[src/rtl/fetch_pkg.sv]
// Shared types and constants for the instruction-fetch front end.
package fetch_pkg;

    localparam int          XLEN_DEFAULT = 32;
    localparam logic [31:0] NOP_INST     = 32'h0000_0013;

    typedef enum logic [0:0] {
        RUN  = 1'b0,
        HALT = 1'b1
    } fetch_state_t;

    typedef struct packed {
        logic [XLEN_DEFAULT-1:0] pc;
        logic [31:0]             inst;
    } fetch_entry_t;

endpackage

[src/rtl/fetch_if.sv]
// Bundle of imem, redirect/halt control and IF/ID handshake signals around fetch_unit.
interface fetch_if
    import fetch_pkg::*;
#(
    parameter int XLEN  = XLEN_DEFAULT,
    parameter int DEPTH = 4
);
    localparam int OCC_W = $clog2(DEPTH + 1);

    logic [XLEN-1:0]  imem_addr;
    logic [31:0]      imem_rdata;
    logic             redirect_valid;
    logic [XLEN-1:0]  redirect_pc;
    logic             halt_req;
    logic             out_valid;
    logic             out_ready;
    logic [31:0]      out_inst;
    logic [XLEN-1:0]  out_pc;
    logic [OCC_W-1:0] occupancy;

    modport master (
        output imem_addr,
        input  imem_rdata,
        input  redirect_valid,
        input  redirect_pc,
        input  halt_req,
        output out_valid,
        input  out_ready,
        output out_inst,
        output out_pc,
        output occupancy
    );

    modport slave (
        input  imem_addr,
        output imem_rdata,
        output redirect_valid,
        output redirect_pc,
        output halt_req,
        input  out_valid,
        output out_ready,
        input  out_inst,
        input  out_pc,
        input  occupancy
    );

endinterface

[src/rtl/fetch_fifo.sv]
// Circular prefetch queue; flush wins over push/pop, and a push into a full queue
// is accepted only when the head leaves in the same cycle.
module fetch_fifo #(
    parameter  int DEPTH = 4,
    parameter  int WIDTH = 64,
    localparam int CW    = $clog2(DEPTH + 1)
) (
    input  logic             clk,
    input  logic             rst_n,
    input  logic             push_i,
    input  logic             pop_i,
    input  logic             flush_i,
    input  logic [WIDTH-1:0] data_i,
    output logic             full_o,
    output logic             empty_o,
    output logic [CW-1:0]    count_o,
    output logic [WIDTH-1:0] head_o
);
    localparam int PW = $clog2(DEPTH);

    logic [WIDTH-1:0] mem_q [DEPTH];
    logic [PW-1:0]    rd_ptr_q, rd_ptr_d;
    logic [PW-1:0]    wr_ptr_q, wr_ptr_d;
    logic [CW-1:0]    count_q, count_d;
    logic             pop_ok_s, push_ok_s;

    assign full_o    = (count_q == CW'(DEPTH));
    assign empty_o   = (count_q == CW'(0));
    assign count_o   = count_q;
    assign head_o    = mem_q[rd_ptr_q];
    assign pop_ok_s  = pop_i && !empty_o;
    assign push_ok_s = push_i && (!full_o || pop_ok_s);

    // Next pointer and count values.
    always_comb begin
        rd_ptr_d = rd_ptr_q;
        wr_ptr_d = wr_ptr_q;
        count_d  = count_q;
        if (flush_i) begin
            rd_ptr_d = PW'(0);
            wr_ptr_d = PW'(0);
            count_d  = CW'(0);
        end else begin
            if (push_ok_s) wr_ptr_d = wr_ptr_q + PW'(1);
            else           wr_ptr_d = wr_ptr_q;
            if (pop_ok_s)  rd_ptr_d = rd_ptr_q + PW'(1);
            else           rd_ptr_d = rd_ptr_q;
            case ({push_ok_s, pop_ok_s})
                2'b10:   count_d = count_q + CW'(1);
                2'b01:   count_d = count_q - CW'(1);
                default: count_d = count_q;
            endcase
        end
    end

    // Pointer and count registers.
    always_ff @(posedge clk or negedge rst_n) begin
        if (!rst_n) begin
            rd_ptr_q <= PW'(0);
            wr_ptr_q <= PW'(0);
            count_q  <= CW'(0);
        end else begin
            rd_ptr_q <= rd_ptr_d;
            wr_ptr_q <= wr_ptr_d;
            count_q  <= count_d;
        end
    end

    // Entry storage; stale contents are never observed because count gates the head.
    always_ff @(posedge clk) begin
        if (push_ok_s && !flush_i) mem_q[wr_ptr_q] <= data_i;
    end

endmodule

[src/rtl/fetch_unit.sv]
// Fetch front end: PC register, RUN/HALT state and push/redirect control around the prefetch queue.
module fetch_unit
    import fetch_pkg::*;
#(
    parameter int              DEPTH    = 4,
    parameter int              XLEN     = XLEN_DEFAULT,
    parameter logic [XLEN-1:0] RESET_PC = '0
) (
    input  logic     clk,
    input  logic     reset,
    fetch_if.master  bus
);
    localparam int CW = $clog2(DEPTH + 1);
    localparam int EW = XLEN + 32;

    fetch_state_t    state_q, state_d;
    logic [XLEN-1:0] fetch_pc_q, fetch_pc_d;
    logic            push_req_s, push_fire_s, pop_s;
    logic            full_s, empty_s;
    logic [CW-1:0]   count_s;
    logic [EW-1:0]   head_s;

    assign push_req_s  = (state_q == RUN) && !bus.redirect_valid && !bus.halt_req;
    assign pop_s       = !empty_s && bus.out_ready;
    assign push_fire_s = push_req_s && (!full_s || pop_s);

    // Next state and next fetch PC; a redirect overrides halt and resumes fetching.
    always_comb begin
        state_d    = state_q;
        fetch_pc_d = fetch_pc_q;
        if (bus.redirect_valid) begin
            state_d    = RUN;
            fetch_pc_d = {bus.redirect_pc[XLEN-1:2], 2'b00};
        end else begin
            case (state_q)
                RUN:     state_d = bus.halt_req ? HALT : RUN;
                HALT:    state_d = HALT;
                default: state_d = RUN;
            endcase
            if (push_fire_s) fetch_pc_d = fetch_pc_q + XLEN'(4);
            else             fetch_pc_d = fetch_pc_q;
        end
    end

    // State and PC registers.
    always_ff @(posedge clk or negedge reset) begin
        if (!reset) begin
            state_q    <= RUN;
            fetch_pc_q <= RESET_PC;
        end else begin
            state_q    <= state_d;
            fetch_pc_q <= fetch_pc_d;
        end
    end

    fetch_fifo #(
        .DEPTH (DEPTH),
        .WIDTH (EW)
    ) u_fifo (
        .clk     (clk),
        .rst_n   (reset),
        .push_i  (push_req_s),
        .pop_i   (bus.out_ready),
        .flush_i (bus.redirect_valid),
        .data_i  ({fetch_pc_q, bus.imem_rdata}),
        .full_o  (full_s),
        .empty_o (empty_s),
        .count_o (count_s),
        .head_o  (head_s)
    );

    assign bus.imem_addr = fetch_pc_q;
    assign bus.out_valid = !empty_s;
    assign bus.out_inst  = empty_s ? NOP_INST : head_s[31:0];
    assign bus.out_pc    = empty_s ? {XLEN{1'b0}} : head_s[EW-1:32];
    assign bus.occupancy = count_s;

endmodule

[src/flat_wrapper.sv]
// flat-port wrapper written by rule: the top's interface ports become plain ports
module fetch_unit_flat import fetch_pkg::*;
#(
    parameter int              DEPTH    = 4,
    parameter int              XLEN     = XLEN_DEFAULT,
    parameter logic [XLEN-1:0] RESET_PC = '0
)
  (clk, reset, bus_imem_addr, bus_imem_rdata, bus_redirect_valid, bus_redirect_pc, bus_halt_req, bus_out_valid, bus_out_ready, bus_out_inst, bus_out_pc, bus_occupancy);
  fetch_if #(.XLEN(XLEN), .DEPTH(DEPTH)) bus_i ();
  input  logic clk;
  input  logic reset;
  output wire logic [$bits(bus_i.imem_addr)-1:0] bus_imem_addr;
  input wire logic [$bits(bus_i.imem_rdata)-1:0] bus_imem_rdata;
  input wire logic [$bits(bus_i.redirect_valid)-1:0] bus_redirect_valid;
  input wire logic [$bits(bus_i.redirect_pc)-1:0] bus_redirect_pc;
  input wire logic [$bits(bus_i.halt_req)-1:0] bus_halt_req;
  output wire logic [$bits(bus_i.out_valid)-1:0] bus_out_valid;
  input wire logic [$bits(bus_i.out_ready)-1:0] bus_out_ready;
  output wire logic [$bits(bus_i.out_inst)-1:0] bus_out_inst;
  output wire logic [$bits(bus_i.out_pc)-1:0] bus_out_pc;
  output wire logic [$bits(bus_i.occupancy)-1:0] bus_occupancy;
  assign bus_imem_addr = bus_i.imem_addr;
  assign bus_i.imem_rdata = bus_imem_rdata;
  assign bus_i.redirect_valid = bus_redirect_valid;
  assign bus_i.redirect_pc = bus_redirect_pc;
  assign bus_i.halt_req = bus_halt_req;
  assign bus_out_valid = bus_i.out_valid;
  assign bus_i.out_ready = bus_out_ready;
  assign bus_out_inst = bus_i.out_inst;
  assign bus_out_pc = bus_i.out_pc;
  assign bus_occupancy = bus_i.occupancy;
  fetch_unit #(.DEPTH(DEPTH), .XLEN(XLEN), .RESET_PC(RESET_PC)) u_core (.clk(clk), .reset(reset), .bus(bus_i));
endmodule
[config.mk]
export PLATFORM = ihp-sg13g2
export DESIGN_NAME = fetch_unit_flat
export DESIGN_NICKNAME = d
export VERILOG_FILES = /design/src/rtl/fetch_pkg.sv /design/src/rtl/fetch_if.sv /design/src/rtl/fetch_fifo.sv /design/src/rtl/fetch_unit.sv /design/src/flat_wrapper.sv
export SDC_FILE = /design/constraint.sdc
export NUM_CORES = 1
export LEC_CHECK = 0
export BUFFER_PORTS_ARGS = -buffer_cell sg13g2_buf_2
export CAP_MARGIN = 20
export CORE_ASPECT_RATIO = 0.75
export CORE_MARGIN = 20
export CORE_UTILIZATION = 55
export CTS_CLUSTER_SIZE = 7
export DETAILED_ROUTE_END_ITERATION = 10
export PLACE_DENSITY = 0.8
export SLEW_MARGIN = 20
export SYNTH_ARGS = -nofsm -noshare
export SYNTH_HDL_FRONTEND = slang
export SYNTH_SLANG_ARGS = --single-unit
[constraint.sdc]
create_clock -name clk -period 3.05 [get_ports clk]
set_input_delay 0 -clock clk [delete_from_list [all_inputs] [get_ports clk]]
set_output_delay 0 -clock clk [all_outputs]
set_load 0.005 [all_outputs]
==> flow_summary.yaml, run 1 <==
setup_path:
  critPathCaptureType: "flop"
  regToRegStartpoint: "u_core.u_fifo.count_o[1]"
  cp_max_fo: 8
  cp-startpoint: "u_core.u_fifo.count_o[1]"
  crit_required_ps: 3240
  start_kind: "flop"
  reg2reg_depth: 8
  path_cells: "nor2_2, a21o_1, buf_1, nor4_1, buf_2, buf_2, buf_1, mux2_1"
  arrival_ps: 2160
  critPathSlowestCell: "nor4_1"
  path_class: "flop to flop"
  slowest_delay_ps: 280
floorplan:
  die_w_um: 287
  taps: 0
  core_area_sq_um: 44700
  ios: 169
  dieHeight_um: 225
  num_rows: 48
  initial_utilization_pct: 56.2
  die_area_sq_um: 64600
synth:
  yosys_warnings: 1
  synthFlopType: "dfrbpq_1"
  synthCells: 994
  ys_top_cells_by_area: "dfrbpq_1, mux2_1, mux4_1"
  synth_top_area_cell: "dfrbpq_1"
  yosys.area.top_type_share_pct: 55.8
  synth_cell_types: 39
  synth_seq_cells: 286
  syn_area_sq_um: 25100
  seq_area_frac_synth_pct: 55.8
  avgSynthCellArea_sq_um: 25.3
layout:
  syn2layout_area_growth_pct: 24.5
  final_cell_mix: "dfrbpq_1, mux2_1, tiehi"
  fin_area_sq_um: 31300
  layout_commonest_cell: "dfrbpq_1"
  multi_input_area_sq_um: 9600
  sequential_cell_area_sq_um: 14000
  num-nets-final: 1602
  num-fill-cells: 1848
  diodes: 0
  drive_gt1_share_pct: 15.1
sta:
  hold_violations: 0
  maxSlewHeadroom_pct: 74.9
  rsz0062_at_grt: "no"
  setup_violations: 0
  period_share_pct: 64.5
  drv_slew: 0
  skew_ps: 6.08
  worstMarginPinSlew_ps: 629
  min_period_ps: 1970
  fmax_mhz: 508
  drv_fanout: 0
  fin_setup_tns_ps: 0
detailed_routing:
  drt-total-wl_um: 46100
  wl_metal3_um: 20800
  drc_errors: 0
  drtPass1Iterations: 4
  wl_metal2_um: 24600
  wl_metal4_um: 715
  vias: 8804
  ant_nets: 0
  viasPerCell: 5.72
  wl_per_cell_um: 30.0
  drtIter0Drc: 425
clock_network:
  cts_sinks: 286
  path_clk_slew_ps: 30
  cts_buffers: 50
  clk_path_buf_depth: 3
  clock_latency_ps: 310
  cts_tree: "done"
  ctsResizeCount: 0
  htreeDepth: 3
  cts_root_buffer: "buf_8"
power_and_ir_drop:
  power_density_nw_per_um2: 377
  peakVddDrop_mv: 3.90
  leakage_nw: 1090
placement:
  hpwl_um: 34000
  gp_routability_congestion: 0.497
  placed_cell_area_sq_um: 27800
  portBuffers: 162
worst_hold_path:
  hold_class: "input pin to flop"
  hold_depth: 4
  hold_start: "bus_redirect_valid"
global_routing:
  grt_pass1_vias: 9602
  grt_max_degree: 9
  grt_first_pass_wirelength_um: 70900
  antenna_found_initial: 0
  overflow: 0
  track_usage_pct: 9.36
run:
  maxCapViolCount: 0
outcome:
  status: "completed"
per-layer routing:
layer / up-vias / part of all wire (%) / track usage [%]
Metal4: 0 / 1.6 / 0
Metal2: 4009 / 53 / 22.5
Metal1: 4683 / - / -
Metal3: 112 / 45 / 15.5
Metal5: - / 0 / 0
final timing paths:
kind / to / slack [ps]
setup / recovery: u_core.u_fifo.mem_q[2][24] / 1080
hold / removal: u_core.bus.imem_addr[30] / 40
setup reg to reg: u_core.u_fifo.mem_q[2][24] / 1080
max in group asynchronous: u_core.bus.imem_addr[31] / 2180
min in group asynchronous: u_core.bus.imem_addr[4] / 240
hold reg to reg: u_core.u_fifo.mem_q[3][59] / 290
per-stage QoR:
step | hold WS, ps | total power, mW | util (%) | instances | setup WS, ps
2_1_floorplan | 97.0 | 7.68 | - | 1244 | 1750
3_3_place_gp | 168 | 8.05 | 62.3 | 1416 | 1110
3_5_place_dp | 168 | 8.10 | 62.3 | 1416 | 1100
4_1_cts | 1.80 | 11.8 | 70.0 | 1539 | 1050
5_1_grt | 20.8 | 12.1 | 70.0 | 1539 | 922
6_report | 36.0 | 11.8 | 70.0 | 1539 | 1080
cells in the mapped netlist (8+ instances only):
cell type	n
and2_1	60
buf_1	36
buf_2	28
buf_4	15
buf_8	22
dfrbpq_1	286
inv_1	11
mux2_1	251
mux4_1	62
nand2_1	42
nand3_1	19
nand4_1	19
nor2_1	17
nor2b_1	11
nor3_1	10
nor4_1	8
o21ai_1	28
xnor2_1	12
xor2_1	8
cell families (layout without fill, tap and decap cells):
kind of cell	after synthesis	count (layout)	synth area share, %
mux	313	313	27.5
buf+inv	117	412	6.00
xor+xnor	20	20	1.16
other cells	2	252	0.0578
compound gates	42	42	1.64
flops	286	286	55.8
simple gates	214	214	7.87
power breakdown:
part           switching [mW]  internal (mW)
registers               0.336           6.32
logic                   0.534          0.938
clock network            1.16           2.49
total                    2.03           9.75
critical path, delay by kind of cell (launching register included):
family / cells / cell delay [ps]
AOI/OAI and AO/OA: 1 / 140
buffers and inverters: 4 / 830
DFF: 1 / 260
muxes: 1 / 210
and+or+nand+nor: 2 / 390
what timing repair did:
item,in CTS,in global routing
hold endpoints to repair,164,0
setup buffers,0,0
hold buffers,65,0
final cells by class:
class,instances,area share (%)
clock buffer,57,7.64
clock inverter,1,0.0174
inverter,11,0.191
multi-input combinational,589,30.7
sequential,286,44.8
tie,252,5.85
timing repair buffer,343,10.8
flip-flops by register name, summed over array words and instances, names as in the netlist:
signal / flops
u_core.u_fifo.count_o: 3
u_core.bus.imem_addr: 30
u_core.state_q: 1
u_core.u_fifo.rd_ptr_q: 2
u_core.u_fifo.wr_ptr_q: 2
u_core.u_fifo.mem_q: 248
No activity file was read; power rests on OpenSTA's default activity.
==> inputs of run 2 (changes only) <==
--- a/config.mk
+++ b/config.mk
@@ -5,11 +5,12 @@
 export SDC_FILE = /design/constraint.sdc
 export NUM_CORES = 1
 export LEC_CHECK = 0
+export ABC_AREA = 1
 export BUFFER_PORTS_ARGS = -buffer_cell sg13g2_buf_2
 export CAP_MARGIN = 20
 export CORE_ASPECT_RATIO = 0.75
 export CORE_MARGIN = 20
-export CORE_UTILIZATION = 55
+export CORE_UTILIZATION = 52
 export CTS_CLUSTER_SIZE = 7
 export DETAILED_ROUTE_END_ITERATION = 10
 export PLACE_DENSITY = 0.8
==> constraint.sdc (replaced) <==
create_clock -name clk -period 1.8 [get_ports clk]
set_input_delay 0 -clock clk [delete_from_list [all_inputs] [get_ports clk]]
set_output_delay 0 -clock clk [all_outputs]
set_load 0.005 [all_outputs]
==> flow_summary.yaml, run 2 <==
outcome:
  status: "complete, but fails checks"
  violations: "setup timing"
synth:
  ys_top_cells_by_area: "dfrbpq_1, o21ai_1, nand2_1"
  synth_xor_area_share_pct: 0.823
  synth_top_area_cell: "dfrbpq_1"
  synthFlopType: "dfrbpq_1"
  synth-compound-area-share_pct: 18.9
  synthCells: 1578
  yosys.area_share.simple_pct: 16.8
  synth_cell_types: 24
  avgSynthCellArea_sq_um: 15.7
  synth_common_cells: "o21ai_1, dfrbpq_1, nand2_1"
  yosys.area.top_type_share_pct: 56.7
  yosysMostFrequentCell: "o21ai_1"
  yosys_warnings: 1
  seq_area_frac_synth_pct: 56.7
  syn_area_sq_um: 24700
  synth_comb_area_leader: "compound AO/OA/AOI/OAI gates"
  synthMuxAreaShare_pct: 0
  synth_seq_cells: 286
global_routing:
  antenna_found_initial: 0
  overflow: 0
  grt_pass1_vias: 12600
  grt_max_degree: 9
  grt_first_pass_wirelength_um: 83400
  track_usage_pct: 10.3
floorplan:
  dieHeight_um: 229
  taps: 0
  num_rows: 49
  die_w_um: 292
  core_area_sq_um: 46500
  die_area_sq_um: 66700
  ios: 169
  initial_utilization_pct: 53.1
layout:
  syn2layout_area_growth_pct: 32.1
  drive_gt1_share_pct: 12.4
  fin_area_sq_um: 32600
  largest_reg_flops: 248
  final_cell_mix: "o21ai_1, dfrbpq_1, nand2_1"
  diodes: 0
  utilization_pct: 70.2
  num-fill-cells: 2111
  layout_commonest_cell: "o21ai_1"
  num-nets-final: 2298
  largest-register: "u_core.u_fifo.mem_q"
sta:
  whs_ps: 58.3
  worstMarginPinSlew_ps: 254
  min_period_ps: 2270
  setup_violations: 10
  drv_fanout: 0
  fmax_mhz: 440
  skew_ps: 8.99
  period_share_pct: 126
  hold_violations: 0
  fin_setup_tns_ps: -3250
  maxSlewHeadroom_pct: 89.9
  drv_slew: 0
  rsz0062_at_grt: "yes"
  setup_ws_ps: -473
run:
  maxCapViolCount: 0
detailed_routing:
  ant_nets: 0
  viasPerCell: 5.54
  drtPass1Iterations: 5
  drt-total-wl_um: 53300
  vias: 12400
  wl_per_cell_um: 23.7
  drc_errors: 0
  drtIter0Drc: 632
setup_path:
  critPathCaptureType: "flop"
  path_class: "flop to flop"
  timing.rr.end: "u_core.bus.imem_addr[28]"
  start_kind: "flop"
  crit_required_ps: 1990
  regToRegStartpoint: "u_core.bus.imem_addr[2]"
  arrival_ps: 2470
  r2r_slack_ps: -470
  reg2reg_depth: 18
  cp_max_fo: 3
clock_network:
  clk_path_buf_depth: 3
  cts_sinks: 286
  path_clk_slew_ps: 30
  clock_latency_ps: 320
  htreeDepth: 3
  cts_root_buffer: "buf_8"
  cts_tree: "done"
  cts_buffers: 50
worst_hold_path:
  hold_depth: 4
  holdPathEnd: "u_core.u_fifo.wr_ptr_q[1]"
  hold_class: "input pin to flop"
  hold_start: "bus_redirect_valid"
power_and_ir_drop:
  leakage_nw: 1110
  peakVddDrop_mv: 14.2
  power_density_nw_per_um2: 754
placement:
  portBuffers: 162
  hpwl_um: 39300
  gp_routability_congestion: 0.553
  placed_cell_area_sq_um: 28900
## run 2: cell type report
cell class	instances	area [sq um]	share of cell area, %
tie	252	1830	5.61
sequential	286	14000	43.0
inverter	141	791	2.42
multi-input combinational	1029	9040	27.7
clock buffer	69	2480	7.59
clock inverter	1	5.44	0.0167
timing repair buffer	469	4470	13.7
## run 2: cell families after synthesis
logic type	after synthesis
compound gates	508
simple gates	507
xor+xnor	14
buf+inv	261
other cells	2
flops	286
## run 2: power breakdown
part / switching (mW) / total (mW) / internal [mW]
combinational: 2.94 / 5.30 / 2.36
clock: 2.02 / 6.31 / 4.29
sequential: 0.867 / 13.0 / 12.1
## run 2: timing repair
item,in CTS,in global routing
endpoints found under the hold margin,163,0
resized for setup,12,7
setup buffers,18,3
pin swaps,2,0
hold buffers,67,0
setup endpoints to repair,14,56
## run 2: how the worst max path moves through the flow
| stage | cells past startpoint | to | from |
|---|---|---|---|
| finish | 18 | u_core.bus.imem_addr[28] | u_core.bus.imem_addr[2] |
| global route | 17 | u_core.bus.imem_addr[29] | u_core.bus.imem_addr[2] |
| CTS | 18 | u_core.bus.imem_addr[31] | u_core.bus.imem_addr[2] |
| detailed placement | 18 | u_core.bus.imem_addr[31] | u_core.bus.imem_addr[5] |
| global placement | 18 | u_core.bus.imem_addr[31] | u_core.bus.imem_addr[2] |
| floorplan | 16 | u_core.bus.imem_addr[31] | u_core.bus.imem_addr[3] |
## run 2: stage by stage
stage	cells	power, mW	setup WS (ps)
floorplan	1828	15.9	-554
global placement	2099	17.9	-387
detailed placement	2101	18.2	-392
CTS	2254	24.6	-372
global route	2247	25.7	-634
finish	2247	24.6	-473
## run 2: routing by layer
layer	up-vias	wire [um]	track usage [%]
Metal5	-	24	0
Metal4	2	1750	0.0852
Metal3	313	23300	16.6
Metal2	5615	28200	25.6
Metal1	6516	-	-
## run 2: critical path, stage by stage (launching register included)
cell,delay [ps]
dfrbpq_2,190
nand2_2,60
nor3_2,100
nand4_1,160
nor3_2,110
nand4_1,110
buf_2,110
nor3_2,160
nand4_1,150
buf_2,120
nor3_2,100
nand3_1,130
nor3_2,110
nand3_1,160
inv_1,100
nand2_1,110
nand2_1,60
nand3_1,80
nand2_1,50
==> inputs of run 3 (changes only) <==
--- a/config.mk
+++ b/config.mk
@@ -10,7 +10,7 @@
 export CAP_MARGIN = 20
 export CORE_ASPECT_RATIO = 0.75
 export CORE_MARGIN = 20
-export CORE_UTILIZATION = 52
+export CORE_UTILIZATION = 55
 export CTS_CLUSTER_SIZE = 7
 export DETAILED_ROUTE_END_ITERATION = 10
 export PLACE_DENSITY = 0.8
@@ -18,3 +18,4 @@
 export SYNTH_ARGS = -nofsm -noshare
 export SYNTH_HDL_FRONTEND = slang
 export SYNTH_SLANG_ARGS = --single-unit
+export TNS_END_PERCENT = 30
==> constraint.sdc (replaced) <==
create_clock -name clk -period 2.3 [get_ports clk]
set_input_delay 0 -clock clk [delete_from_list [all_inputs] [get_ports clk]]
set_output_delay 0 -clock clk [all_outputs]
set_load 0.005 [all_outputs]
==> flow_summary.yaml, run 3 (synthesis gave the netlist of run 2 again) <==
clock_network:
  clock_latency_ps: 310
  cts_tree: "done"
  cts_sinks: 286
  clk_path_buf_depth: 3
  cts_buffers: 50
  cts_root_buffer: "buf_8"
  htreeDepth: 3
  path_clk_slew_ps: 30
layout:
  layout_commonest_cell: "o21ai_1"
  utilization_pct: 74.1
  fin_area_sq_um: 32100
  drive_gt1_share_pct: 11.6
  syn2layout_area_growth_pct: 30.1
  final_cell_mix: "o21ai_1, dfrbpq_1, nand2_1"
  num-fill-cells: 1909
  largest-register: "u_core.u_fifo.mem_q"
  num-nets-final: 2263
  stdcell_count: 2200
  largest_reg_flops: 248
  diodes: 0
detailed_routing:
  top_layer: "Metal5"
  vias: 12500
  wl_per_cell_um: 24.0
  drtIter0Drc: 539
  ant_nets: 0
  drc_errors: 0
  drt-total-wl_um: 52800
  viasPerCell: 5.68
  wl_metal4_um: 2200
  wl_metal2_um: 28100
  drtPass1Iterations: 5
  wl_metal3_um: 22400
floorplan:
  taps: 0
  die_w_um: 285
  core_area_sq_um: 43400
  initial_utilization_pct: 56.9
  die_area_sq_um: 63600
  dieHeight_um: 224
  num_rows: 47
  ios: 169
sta:
  hold_violations: 0
  drv_slew: 0
  skew_ps: 7.25
  worstMarginPinSlew_ps: 540
  setup_violations: 4
  drv_fanout: 0
  fmax_mhz: 427
  setup_ws_ps: -44.5
  min_period_ps: 2340
  maxSlewHeadroom_pct: 78.5
  whs_ps: 68.0
  rsz0062_at_grt: "yes"
  period_share_pct: 102
placement:
  placed_cell_area_sq_um: 28600
  gp_routability_congestion: 0.525
  place_ws_ps: -93.6
  portBuffers: 162
  hpwl_um: 38000
  dp_cells: 2065
setup_path:
  arrival_ps: 2520
  path_class: "flop to flop"
  r2r_slack_ps: -40
  crit_required_ps: 2480
  crit_path_end: "u_core.bus.imem_addr[29]"
  reg2reg_depth: 17
  cp-startpoint: "u_core.bus.imem_addr[3]"
  timing.rr.end: "u_core.bus.imem_addr[29]"
  regToRegStartpoint: "u_core.bus.imem_addr[3]"
  cp_max_fo: 3
  start_kind: "flop"
  critPathCaptureType: "flop"
power_and_ir_drop:
  power_density_nw_per_um2: 594
  leakage_nw: 934
  peakVddDrop_mv: 14.1
outcome:
  violations: "setup timing"
  status: "complete, but fails checks"
run:
  maxCapViolCount: 0
global_routing:
  grt_pass1_vias: 12500
  grt_first_pass_wirelength_um: 82500
  overflow: 0
  antenna_found_initial: 0
  track_usage_pct: 10.6
  grt_max_degree: 9
worst_hold_path:
  hold_class: "input pin to flop"
  hold_depth: 4
==> run 3: cell count changes in the layout (fill, tap and decap cells not counted), moves of 2 or more <==
cell           previous run  this run
dlygate4sd3_1            67        65
nor2_2                    4         0
buf_4                     7         4
buf_8                    13        10
buf_2                   186       176
buf_1                   217       188
dfrbpq_1                281       283
nor2_1                   10        14
dfrbpq_2                  5         3
==> run 3: cell type report <==
type	count	area, sq um	area share, %
clock buffer	57	2390	7.43
clock inverter	1	5.44	0.0169
inverter	141	782	2.43
multi-input combinational	1029	9020	28.1
sequential	286	14000	43.6
tie	252	1830	5.69
timing repair buffer	434	4100	12.8
==> run 3: layer usage <==
layer,up-vias,GRT usage [%]
Metal4,4,0.208
Metal1,6424,-
Metal5,-,0
Metal2,5704,26.7
Metal3,358,16.6
==> run 3: worst min path at each step <==
stage | slack [ps] | from | end
6_report | 70 | bus_redirect_valid | u_core.bus.imem_addr[14]
5_1_grt | 70 | bus_redirect_valid | u_core.bus.imem_addr[14]
4_1_cts | 50 | bus_redirect_valid | u_core.bus.imem_addr[14]
3_5_place_dp | 210 | reset | u_core.bus.imem_addr[27]
3_3_place_gp | 210 | reset | u_core.bus.imem_addr[28]
2_1_floorplan | 100 | reset | u_core.bus.imem_addr[10]
==> run 3: what timing repair did <==
| action | 4_1_cts | 5_1_grt |
|---|---|---|
| endpoints found under the hold margin | 164 | 0 |
| endpoints found under the setup margin | 4 | 7 |
| setup buffers | 6 | 6 |
| pin swaps | 6 | 9 |
| resized for setup | 2 | 5 |
| hold buffers | 65 | 0 |
==> run 3: stage by stage <==
step | total power [mW] | setup TNS, ps
after CTS | 19.1 | -8.49
after global placement | 14.0 | 0
after global routing | 20.0 | -1240
after floorplan | 12.5 | -265
after detailed placement | 14.1 | -168
final | 19.1 | -123
==> run 3: report_power, final <==
| group | internal [mW] | switching, mW |
|---|---|---|
| clock network | 3.30 | 1.55 |
| logic | 1.80 | 2.28 |
| registers | 9.48 | 0.680 |
==> run 3: critical path, cell delays in order (launching register included) <==
cell	delay, ps
dfrbpq_2	180
nand2_2	70
nor3_2	100
nand4_1	160
nor3_2	150
nand4_1	140
buf_2	130
nor3_2	100
nand4_1	160
nor3_2	140
nand3_1	130
nor3_2	120
nand3_1	180
buf_2	140
inv_4	30
nand2b_2	50
xnor2_1	100
o21ai_1	110
